[config.mk]
export PLATFORM = ihp-sg13g2
export DESIGN_NAME = ex_muldiv_unit
export DESIGN_NICKNAME = d
export VERILOG_FILES = /design/src/rtl/pipeline_pkg.sv /design/src/rtl/muldiv_iter_dp.sv /design/src/rtl/ex_muldiv_unit.sv
export SDC_FILE = /design/constraint.sdc
export NUM_CORES = 1
export LEC_CHECK = 0
export ABC_AREA = 1
export BUFFER_PORTS_ARGS = -buffer_cell sg13g2_buf_2
export CAP_MARGIN = 10
export CORE_UTILIZATION = 50
export DETAILED_ROUTE_END_ITERATION = 6
export PLACE_DENSITY_LB_ADDON = 0.15
export SLEW_MARGIN = 20
export SYNTH_ARGS = -nofsm -noshare
export SYNTH_HDL_FRONTEND = slang
export SYNTH_SLANG_ARGS = --single-unit
[constraint.sdc]
create_clock -name clk -period 4.2 [get_ports clk]
set_input_delay 1.05 -clock clk [delete_from_list [all_inputs] [get_ports clk]]
set_output_delay 1.05 -clock clk [all_outputs]
set_load 0.01 [all_outputs]
[src/rtl/pipeline_pkg.sv]
// Shared EX-stage definitions: R-type funct codes served by the mul/div unit and its FSM states.
package pipeline_pkg;
  localparam logic [5:0] FUNCT_MFHI  = 6'h10;
  localparam logic [5:0] FUNCT_MTHI  = 6'h11;
  localparam logic [5:0] FUNCT_MFLO  = 6'h12;
  localparam logic [5:0] FUNCT_MTLO  = 6'h13;
  localparam logic [5:0] FUNCT_MULT  = 6'h18;
  localparam logic [5:0] FUNCT_MULTU = 6'h19;
  localparam logic [5:0] FUNCT_DIV   = 6'h1A;
  localparam logic [5:0] FUNCT_DIVU  = 6'h1B;

  typedef enum logic [1:0] {IDLE, MUL, DIV, FIX} md_state_e;
endpackage

[src/rtl/muldiv_iter_dp.sv]
// One-bit-per-cycle shift/add multiply and restoring divide datapath on unsigned magnitudes.
// {acc,quo} holds the product, or remainder/quotient, once WIDTH steps have run.
module muldiv_iter_dp #(
  parameter int WIDTH = 32
) (
  input  logic             clk,
  input  logic             rst_n,
  input  logic             load,
  input  logic             step_mul,
  input  logic             step_div,
  input  logic [WIDTH-1:0] op_a,
  input  logic [WIDTH-1:0] op_b,
  output logic [WIDTH-1:0] acc,
  output logic [WIDTH-1:0] quo
);
  logic [WIDTH-1:0] b;
  logic [WIDTH:0]   add_sum;
  logic [WIDTH:0]   rem_sh;
  logic [WIDTH-1:0] diff;
  logic             borrow;

  assign add_sum = {1'b0, acc} + (quo[0] ? {1'b0, b} : '0);
  assign rem_sh  = {acc, quo[WIDTH-1]};
  // A successful trial subtract always leaves a result below the divisor, so WIDTH bits suffice.
  assign borrow  = rem_sh < {1'b0, b};
  assign diff    = rem_sh[WIDTH-1:0] - b;

  always_ff @(posedge clk or negedge rst_n) begin
    if (!rst_n) begin
      acc <= '0;
      quo <= '0;
      b   <= '0;
    end else if (load) begin
      acc <= '0;
      quo <= op_a;
      b   <= op_b;
    end else if (step_mul) begin
      acc <= add_sum[WIDTH:1];
      quo <= {add_sum[0], quo[WIDTH-1:1]};
    end else if (step_div) begin
      acc <= borrow ? rem_sh[WIDTH-1:0] : diff;
      quo <= {quo[WIDTH-2:0], ~borrow};
    end
  end
endmodule

[src/rtl/ex_muldiv_unit.sv]
// EX-stage iterative MULT/DIV unit owning HI/LO; stalls the pipe only when an HI/LO op meets a busy unit.
module ex_muldiv_unit
  import pipeline_pkg::*;
#(
  parameter int WIDTH = 32,
  parameter int CNT_W = 6
) (
  input  logic             clk,
  input  logic             rst_n,
  input  logic             in_valid,
  input  logic [5:0]       in_funct,
  input  logic [WIDTH-1:0] in_rs,
  input  logic [WIDTH-1:0] in_rt,
  input  logic             flush,
  output logic             stall_req,
  output logic [WIDTH-1:0] mf_data,
  output logic             mf_valid,
  output logic             busy,
  output logic [WIDTH-1:0] hi,
  output logic [WIDTH-1:0] lo
);
  md_state_e        state;
  logic [CNT_W-1:0] cnt;
  logic             neg_res, neg_rem, div0, op_div;
  logic [WIDTH-1:0] rs_raw;
  logic [WIDTH-1:0] acc, quo;

  logic is_mf, is_mt, is_mul, is_div, is_signed, hilo_op, accept;
  logic [WIDTH-1:0] rs_abs, rt_abs;
  logic [2*WIDTH-1:0] prod_fix;
  logic [WIDTH-1:0] quo_fix, rem_fix;

  assign is_mf     = (in_funct == FUNCT_MFHI) || (in_funct == FUNCT_MFLO);
  assign is_mt     = (in_funct == FUNCT_MTHI) || (in_funct == FUNCT_MTLO);
  assign is_mul    = (in_funct == FUNCT_MULT) || (in_funct == FUNCT_MULTU);
  assign is_div    = (in_funct == FUNCT_DIV)  || (in_funct == FUNCT_DIVU);
  assign is_signed = (in_funct == FUNCT_MULT) || (in_funct == FUNCT_DIV);
  assign hilo_op   = in_valid && !flush && (is_mf || is_mt || is_mul || is_div);

  assign busy      = (state != IDLE);
  assign stall_req = hilo_op && busy;
  assign accept    = hilo_op && !busy;
  assign mf_valid  = accept && is_mf;
  assign mf_data   = !mf_valid ? '0 : (in_funct == FUNCT_MFHI) ? hi : lo;

  assign rs_abs = (is_signed && in_rs[WIDTH-1]) ? -in_rs : in_rs;
  assign rt_abs = (is_signed && in_rt[WIDTH-1]) ? -in_rt : in_rt;

  // Sign correction applied at FIX; the most negative value wraps back onto itself.
  assign prod_fix = neg_res ? -{acc, quo} : {acc, quo};
  assign quo_fix  = neg_res ? -quo : quo;
  assign rem_fix  = neg_rem ? -acc : acc;

  muldiv_iter_dp #(.WIDTH(WIDTH)) u_dp (
    .clk      (clk),
    .rst_n    (rst_n),
    .load     (accept && (is_mul || is_div)),
    .step_mul (state == MUL),
    .step_div (state == DIV),
    .op_a     (rs_abs),
    .op_b     (rt_abs),
    .acc      (acc),
    .quo      (quo)
  );

  always_ff @(posedge clk or negedge rst_n) begin
    if (!rst_n) begin
      state   <= IDLE;
      cnt     <= '0;
      hi      <= '0;
      lo      <= '0;
      neg_res <= 1'b0;
      neg_rem <= 1'b0;
      div0    <= 1'b0;
      op_div  <= 1'b0;
      rs_raw  <= '0;
    end else begin
      case (state)
        IDLE: if (accept) begin
          if (in_funct == FUNCT_MTHI) hi <= in_rs;
          if (in_funct == FUNCT_MTLO) lo <= in_rs;
          if (is_mul || is_div) begin
            state   <= is_mul ? MUL : DIV;
            cnt     <= '0;
            neg_res <= is_signed && (in_rs[WIDTH-1] ^ in_rt[WIDTH-1]);
            neg_rem <= is_signed && in_rs[WIDTH-1];
            div0    <= is_div && (in_rt == '0);
            op_div  <= is_div;
            rs_raw  <= in_rs;
          end
        end
        MUL, DIV: begin
          cnt <= cnt + CNT_W'(1);
          if (cnt == CNT_W'(WIDTH-1)) state <= FIX;
        end
        FIX: begin
          state <= IDLE;
          if (!op_div) begin
            hi <= prod_fix[2*WIDTH-1:WIDTH];
            lo <= prod_fix[WIDTH-1:0];
          end else if (div0) begin
            hi <= rs_raw;
            lo <= '1;
          end else begin
            hi <= rem_fix;
            lo <= quo_fix;
          end
        end
        default: state <= IDLE;
      endcase
    end
  end
endmodule
==> results of run 1 <==
## layout make-up
type                    count  area (um^2)  share of cell area [%]
clock buffers              33         1390                    4.15
clock inverters             1         10.9                  0.0325
flip-flops and latches    204         9990                    29.9
repair buffers            447         3590                    10.7
multi-input cells        1802        16700                    49.8
inverters                 328         1810                    5.40
## what timing repair did
action                                  4_1_cts  5_1_grt
setup buffers                                 0       20
endpoints found under the setup margin        0       70
gates resized for setup                       0       32
## how the worst min path moves through the flow
stage / start / to / slack [ns] / depth (start not counted)
floorplan: cnt[3] / cnt[3] / 0.26 / 2
global placement: cnt[3] / cnt[3] / 0.27 / 2
global route: rs_raw[15] / rs_raw[15] / 0.31 / 2
CTS: cnt[3] / cnt[3] / 0.28 / 2
finish: cnt[3] / cnt[3] / 0.29 / 2
detailed placement: cnt[3] / cnt[3] / 0.28 / 2
## critical path, delay by kind of cell (launching register included)
family	cells	cell delay (ns)
flops	1	0.21
compound gates	5	0.59
buf+inv	6	0.33
simple gates	27	2.68
## where the power goes
| part | internal, mW | switching (mW) |
|---|---|---|
| logic | 1.55 | 2.72 |
| clock network | 1.05 | 0.591 |
| registers | 3.67 | 0.402 |
| total | 6.27 | 3.71 |
## metrics by stage
stage	hold WS, ns	utilization, %
global route	0.306	56.4
finish	0.287	56.4
global placement	0.273	53.6
CTS	0.285	56.0
floorplan	0.262	-
detailed placement	0.279	53.6
## per-layer routing
layer   global-route usage (%)  routed length, um  up-vias
Metal5                       0                 62        -
Metal4                   0.564               4010       15
Metal3                    20.4              35100      647
Metal2                    28.4              35900     8234
Metal1                       -                  -     9153
## registers in the layout, summed over array words and instances, names as in the netlist
| signal | count |
|---|---|
| hi | 32 |
| lo | 32 |
| rs_raw | 32 |
| u_dp.acc | 32 |
| u_dp.b | 32 |
| u_dp.quo | 32 |
| cnt | 6 |
| state | 2 |
| div0 | 1 |
| neg_rem | 1 |
| neg_res | 1 |
| op_div | 1 |
## kinds of logic (layout without fill, tap and decap cells)
kind of cell    after synthesis  count (layout)  share of synthesized area [%]
simple gates                990             990                           26.8
xor+xnor                     86              86                           4.14
compound gates              726             726                           24.0
buf+inv                     557             809                           11.9
flops                       204             204                           33.1
## layout by cell type, fill, tap and decap left out, types with 6 or more instances in the layout
cell      Yosys  routed
nand2_2      11      13
o21ai_1     221     221
nor2_2       15      32
dfrbpq_1    204     204
nor2b_1      46      46
inv_1       319     315
nand3_1     178     178
buf_16        1      28
a21o_1       38      38
nand2_1     362     360
inv_2         9      13
nor2_1      234     217
buf_2         4     176
nand2b_1     48      47
nand3b_1     25      25
nor3_1       48      47
a21oi_2       6       7
a21oi_1     277     276
and2_1        7       7
a22oi_1     136     136
a221oi_1     48      48
buf_8         3       6
xor2_1       26      26
and3_1        6       6
xnor2_1      60      60
buf_1       215     268
==> impl_metrics.tcl, run 1 <==
set metrics [dict create \
    syn_area_per_cell_um2 11.8 \
    cp_data_arrival_time_ns 4.09 \
    syn_nets 2637 \
    period_share_pct 93.0 \
    dpl.hpwl_um 61800 \
    critPathMaxStageDelay_ns 0.21 \
    syn_area_mm2 0.0302 \
    cts_sinks 204 \
    htreeDepth 2 \
    root_buffer "buf_8" \
    initial_utilization_pct 50.9 \
    finalNonFillerCells 2815 \
    startpoint "u_dp.quo[1]" \
    die-area_mm2 0.0788 \
    reg2regPathDepth 38 \
    tap-cell-count 0 \
    start_kind "flip-flop" \
    r2r-start "u_dp.quo[1]" \
    finish.instance_area_mm2 0.0335 \
    nFillCells 3538 \
    dpl_cell_area_mm2 0.0318 \
    hold_buffers 0 \
    drc 0 \
    grt_pass1_vias 17300 \
    grt_max_degree 9 \
    crit_path_end_kind "flip-flop" \
    setup_viol 0 \
    setup_tns_ns 0 \
    grt_overflow 0 \
    ys_seq_area_share_pct 33.1 \
    clk_path_buf_depth 3 \
    post-place-cells 2761 \
    hp-class "flip-flop to flip-flop" \
    drive_gt1_share_pct 10.0 \
    coreArea_mm2 0.0593 \
    fin_nets 2888 \
    place_congestion 0.497 \
    drt_iter0_drc 1233 \
    endpoint "hi[25]" \
    antenna-diode-count 0 \
    cp_common_cell "nor2_2" \
    finalCriticalPeriod_ns 3.91 \
    maxCapViolations 0 \
    worst_path_max_delay_cell "dfrbpq_1" \
    clock.fmax_ghz 0.256 \
    synth_flop_cell "dfrbpq_1" \
    status "finished, final reports clean" \
    yosys.area.top_type_share_pct 33.1 \
    fin_ws_ns 0.293 \
    antenna_found_initial 0 \
    ys_top_cells_by_count "nand2_1 (362), inv_1 (319), a21oi_1 (277)" \
    fin_skew_ns 0.0208 \
    peakVddDrop_mv 6.25 \
    numPortBuffers 172 \
    p_leak_nw 1750 \
    cellPowerDensity_mw_per_mm2 298 \
    area_growth_pct 10.9 \
    worstMarginPinSlew_ns 0.538 \
    ys.warnings.count 1 \
    cp_max_fo 6 \
    power_mw 9.99 \
    yosys_register_bits 204 \
    cts_buffers 31 \
    clk_latency_ns 0.32 \
    tritoncts "done" \
    drtAntennaViolNets 0 \
    syn_inst 2563 \
    die_w_um 281 \
    clkTransAtPathRegs_ns 0.03 \
    drv_slew 0 \
    die_h_um 281 \
    vias_per_cell 6.41 \
    pre_cts_ws_ns -0.126 \
    post_drt_wl_per_cell_um 26.7 \
    crit_type "flip-flop to flip-flop" \
    gr-usage-all-layers_pct 12.2 \
    vias 18000 \
    yosysMostFrequentCell "nand2_1" \
    fanout_violations 0 \
    postRouteWirelength_um 75100 \
    hold_viol 0 \
    drt-pass1-iter-count 5 \
    core.rowCount 64 \
    synthTopCellsByArea "dfrbpq_1 (33%), nand2_1 (8.7%), a21oi_1 (8.3%), o21ai_1 (6.6%), inv_1 (5.8%)" \
    synth.largest_area_cell "dfrbpq_1" \
    ios 173 \
    r2r_end "hi[25]" \
    grt_pass1_wl_um 115000 \
    regToRegSetupSlack_ns 0.29 \
    required_ns 4.38 \
    synth_cell_types 31 \
    slew_headroom_pct 78.5 \
]
Note: power is estimated with default switching activity, not from simulation.
==> inputs of run 2 (changes only) <==
MAX_ROUTING_LAYER = Metal4   (was default)
clock period = 3.7 ns   (was 4.2 ns; I/O delays follow)
==> run 2 against run 1 <==
- the run now ends with setup timing unresolved
- via count is 4.9% higher
- flip-flop and latch count stayed put
- largest cell class unchanged
- worst setup slack worse by 0.38 ns
==> impl_metrics.tcl, run 2 (synthesis gave the netlist of run 1 again) <==
set metrics [dict create \
    status "complete, but fails checks" \
    violations "setup timing" \
    grt_pass1_wl_um 117000 \
    drt_iter0_drc 1346 \
    period_share_pct 102 \
    numPortBuffers 172 \
    setup_viol 2 \
    clock.fmax_ghz 0.264 \
    die_h_um 281 \
    regToRegSetupSlack_ns 0.02 \
    clk_path_buf_depth 3 \
    required_ns 3.88 \
    initial_utilization_pct 50.9 \
    cp_data_arrival_time_ns 3.97 \
    tap-cell-count 0 \
    hold_buffers 0 \
    drc 0 \
    fin_nets 3080 \
    post_drt_wl_per_cell_um 26.0 \
    die-area_mm2 0.0788 \
    p_leak_nw 1660 \
    finalNonFillerCells 3007 \
    drv_slew 0 \
    r2r-start "u_dp.quo[1]" \
    final_common_cell "buf_1" \
    root_buffer "buf_8" \
    vias_per_cell 6.30 \
    grt_overflow 0 \
    start_kind "input pin" \
    place_congestion 0.630 \
    critPathMaxStageDelay_ns 0.13 \
    coreArea_mm2 0.0593 \
    cts_buffers 31 \
    dpl_cell_area_mm2 0.0326 \
    area_growth_pct 18.2 \
    worstHoldEndpoint "cnt[3]" \
    fin_skew_ns 0.0154 \
    clk_latency_ns 0.32 \
    layout_common_cells "buf_1 (430), nand2_1 (339), inv_1 (289), a21oi_1 (255), o21ai_1 (221)" \
    fanout_violations 0 \
    grt_max_degree 9 \
    worstMarginPinSlew_ns 0.490 \
    drt-pass1-iter-count 5 \
    fin_ws_ns -0.0863 \
    cp_common_cell "nor2_2" \
    drive_gt1_share_pct 14.1 \
    rsz0062_at_grt "true" \
    hold_viol 0 \
    hp-class "flip-flop to flip-flop" \
    htreeDepth 2 \
    grt_pass1_vias 17800 \
    cp_max_fo 2 \
    crit_path_end_kind "flip-flop" \
    slew_headroom_pct 80.5 \
    reg2regPathDepth 40 \
    antenna_found_initial 0 \
    worst_path_max_delay_cell "buf_2" \
    postRouteWirelength_um 78200 \
    post-place-cells 2851 \
    vias 18900 \
    die_w_um 281 \
    clkTransAtPathRegs_ns 0.03 \
    tritoncts "done" \
    dpl.hpwl_um 62800 \
    cts_sinks 204 \
    cellPowerDensity_mw_per_mm2 333 \
    r2r_end "hi[21]" \
    finish.instance_area_mm2 0.0357 \
    finalCriticalPeriod_ns 3.79 \
    min_path_cells 2 \
    crit_type "input pin to flip-flop" \
    maxCapViolations 0 \
    setup_tns_ns -0.104 \
    core.rowCount 64 \
    hp-start "cnt[3]" \
    peakVddDrop_mv 17.4 \
    ios 173 \
    antenna-diode-count 0 \
    drtAntennaViolNets 0 \
    gr-usage-all-layers_pct 16.9 \
]
[run 2: cell count changes in the layout (fill, tap and decap cells not counted), sizes merged]
cell / before / now
buf: 480 / 672
[run 2: power by group]
part	switching, mW	internal (mW)	total [mW]
registers	0.443	4.18	4.62
clock network	0.657	1.19	1.85
logic	3.31	2.08	5.39
[run 2: per-stage QoR]
stage	utilization [%]	power [mW]	hold slack (ns)	setup slack, ns
3_3_place_gp	54.9	9.38	0.274	-0.310
4_1_cts	57.6	11.4	0.289	0.00249
2_1_floorplan	-	8.03	0.262	0.00813
6_report	60.1	11.9	0.285	-0.0863
3_5_place_dp	54.9	9.51	0.281	-0.360
5_1_grt	60.1	12.6	0.308	-0.256
[run 2: cell type report]
class                   instances  area, um^2
flip-flops and latches        204       10000
multi-input cells            1802       17000
inverters                     328        1890
repair buffers                639        5390
clock buffers                  33        1390
fillers                      3380       23700
clock inverters                 1        10.9
[run 2: routing by layer]
metal / wire length, um / GRT usage [%] / vias up
Metal1: - / - / 9553
Metal2: 36300 / 28.3 / 8494
Metal3: 35900 / 20.6 / 884
Metal4: 5970 / 1.04 / 0
Metal5: 0 / - / -
[run 2: worst max path at each step]
stage | from | cells past startpoint | end | slack (ns)
final | in_rs[2] | 45 | u_dp.quo[24] | -0.09
after global routing | u_dp.quo[1] | 40 | hi[21] | -0.26
after CTS | in_rs[1] | 43 | u_dp.quo[31] | 0.002
after detailed placement | in_rs[2] | 43 | u_dp.quo[31] | -0.36
after global placement | in_rt[2] | 46 | u_dp.b[31] | -0.31
after floorplan | in_rs[2] | 42 | u_dp.quo[31] | 0.008
[run 2: critical path: cells and delay by family]
family	cells	cell delay (ns)
simple gates	22	1.74
buf+inv	21	1.19
compound gates	2	0.14
[run 2: what timing repair did]
| item | 4_1_cts | 5_1_grt |
|---|---|---|
| pin swaps | 4 | 99 |
| setup endpoints to repair | 6 | 78 |
| resized for setup | 2 | 175 |
| setup buffers | 25 | 109 |
| cloned | 0 | 0 |
==> inputs of run 3 (changes only) <==
==> constraint.sdc (replaced) <==
create_clock -name clk -period 3.7 [get_ports clk]
set_input_delay 0.37 -clock clk [delete_from_list [all_inputs] [get_ports clk]]
set_output_delay 0.37 -clock clk [all_outputs]
set_load 0.01 [all_outputs]
==> run 3 against run 2 <==
- the run still ends with setup timing unresolved
- routed wire length is 2.5% lower
- non-clock buffer count is 97 lower
- fmax is 0.63% lower
- clock skew is 0.0034 ns lower
- critical endpoint is now hi[23]
- highest routed layer unchanged
==> impl_metrics.tcl, run 3 (synthesis gave the netlist of run 1 again) <==
set metrics [dict create \
    start_kind "flip-flop" \
    initial_utilization_pct 50.9 \
    hp-start "in_funct[3]" \
    switching_share_pct 37.1 \
    r2r-start "u_dp.quo[0]" \
    crit_path_end_kind "flip-flop" \
    power_mw 11.8 \
    hold_viol 0 \
    post-place-cells 2775 \
    maxCapViolations 0 \
    combPwrFrac_pct 44.9 \
    cts_buffers 31 \
    dpl_cell_area_mm2 0.0320 \
    layout_common_cells "nand2_1 (339), buf_1 (338), inv_1 (317), a21oi_1 (257), nor2_1 (224)" \
    fin_nets 2983 \
    drc 0 \
    grt_max_degree 9 \
    hold_ws_ns 0.246 \
    violations "setup timing" \
    cp_data_arrival_time_ns 3.99 \
    hp-class "input pin to flip-flop" \
    pwr-share-clk_pct 15.8 \
    grt_pass1_vias 17400 \
    clkTransAtPathRegs_ns 0.03 \
    min_path_cells 2 \
    die_h_um 281 \
    htreeDepth 2 \
    reg2regPathDepth 40 \
    place_congestion 0.603 \
    pre_cts_ws_ns -0.0621 \
    area_growth_pct 14.5 \
    vias 18300 \
    cp_common_cell "nor2_2" \
    dpl.hpwl_um 61400 \
    post_drt_wl_per_cell_um 26.2 \
    coreArea_mm2 0.0593 \
    numPortBuffers 172 \
    worst_path_max_delay_cell "dfrbpq_2" \
    hold_buffers 0 \
    peakVddDrop_mv 9.38 \
    wl_metal4_um 4630 \
    fanout_violations 0 \
    clk_latency_ns 0.32 \
    clock.fmax_ghz 0.262 \
    ios 173 \
    p_leak_nw 1710 \
    regToRegSetupSlack_ns -0.11 \
    slew_headroom_pct 77.3 \
    postRouteWirelength_um 76200 \
    antenna_found_initial 0 \
    p_switching_mw 4.37 \
    die_w_um 281 \
    cellPowerDensity_mw_per_mm2 340 \
    tritoncts "done" \
    drtAntennaViolNets 0 \
    finish.instance_area_mm2 0.0346 \
    vias_per_cell 6.29 \
    grt_overflow 0 \
    wl_metal2_um 35900 \
    drive_gt1_share_pct 12.1 \
    crit_type "flip-flop to flip-flop" \
    fin_skew_ns 0.0120 \
    worstHoldEndpoint "cnt[1]" \
    wl_metal3_um 35700 \
    r2r_end "hi[23]" \
    critPathMaxStageDelay_ns 0.20 \
    intPower_mw 7.39 \
    fin_ws_ns -0.110 \
    antenna-diode-count 0 \
    final_common_cell "nand2_1" \
    finalNonFillerCells 2910 \
    fin_util_pct 58.3 \
    period_share_pct 103 \
    seqPwrFrac_pct 39.3 \
    drv_slew 0 \
    grt_pass1_wl_um 114000 \
    clk_path_buf_depth 3 \
    die-area_mm2 0.0788 \
    setup_viol 30 \
    drt_iter0_drc 1390 \
    setup_tns_ns -1.40 \
    drt-pass1-iter-count 5 \
    status "complete, but fails checks" \
    required_ns 3.88 \
    cp_max_fo 7 \
    cts_sinks 204 \
    rsz0062_at_grt "true" \
    tap-cell-count 0 \
    root_buffer "buf_8" \
    finalCriticalPeriod_ns 3.81 \
    worstMarginPinSlew_ns 0.569 \
    core.rowCount 64 \
    gr-usage-all-layers_pct 16.6 \
]
run 3: cell type report:
class,instances,area (um^2)
clock buffer,33,1390
clock inverter,1,10.9
fill,3413,24800
inverter,328,1810
multi-input combinational,1802,16900
sequential,204,10000
timing repair buffer,542,4490
run 3: worst max-delay path by stage:
stage	slack, ns	cells past startpoint	to	startpoint
2_1_floorplan	0.44	40	hi[8]	u_dp.quo[0]
3_3_place_gp	-0.06	42	u_dp.quo[31]	in_rs[2]
3_5_place_dp	-0.06	42	u_dp.quo[31]	in_rs[2]
4_1_cts	0.01	40	hi[1]	u_dp.quo[1]
5_1_grt	-0.35	40	hi[29]	u_dp.quo[0]
6_report	-0.11	40	hi[23]	u_dp.quo[0]
run 3: power by group through the flow:
| stage | sequential, mW | clock [mW] | combinational, mW |
|---|---|---|---|
| final | 4.62 | 1.86 | 5.28 |
| after global routing | 4.70 | 1.95 | 5.87 |
| after CTS | 4.61 | 1.87 | 4.90 |
| after detailed placement | 4.63 | 0 | 4.88 |
| after global placement | 4.62 | 0 | 4.78 |
| after floorplan | 4.43 | 0 | 3.59 |
run 3: metal layers:
metal | global-route usage [%] | share of wire [%]
Metal5 | - | 0
Metal4 | 0.739 | 6.1
Metal3 | 20.6 | 47
Metal2 | 27.5 | 47
run 3: timing repair:
| action | 4_1_cts | 5_1_grt |
|---|---|---|
| endpoints found under the setup margin | 1 | 71 |
| setup buffers | 0 | 105 |
| cloned | 0 | 0 |
| gates resized for setup | 1 | 102 |
| pin swaps | 0 | 63 |
run 3: worst max-delay path: cells and delay by family, from the launching register on:
kind	cells	cell delay, ns
AOI/OAI and AO/OA	6	0.59
buffers and inverters	8	0.51
and+or+nand+nor	26	2.35
DFF	1	0.20
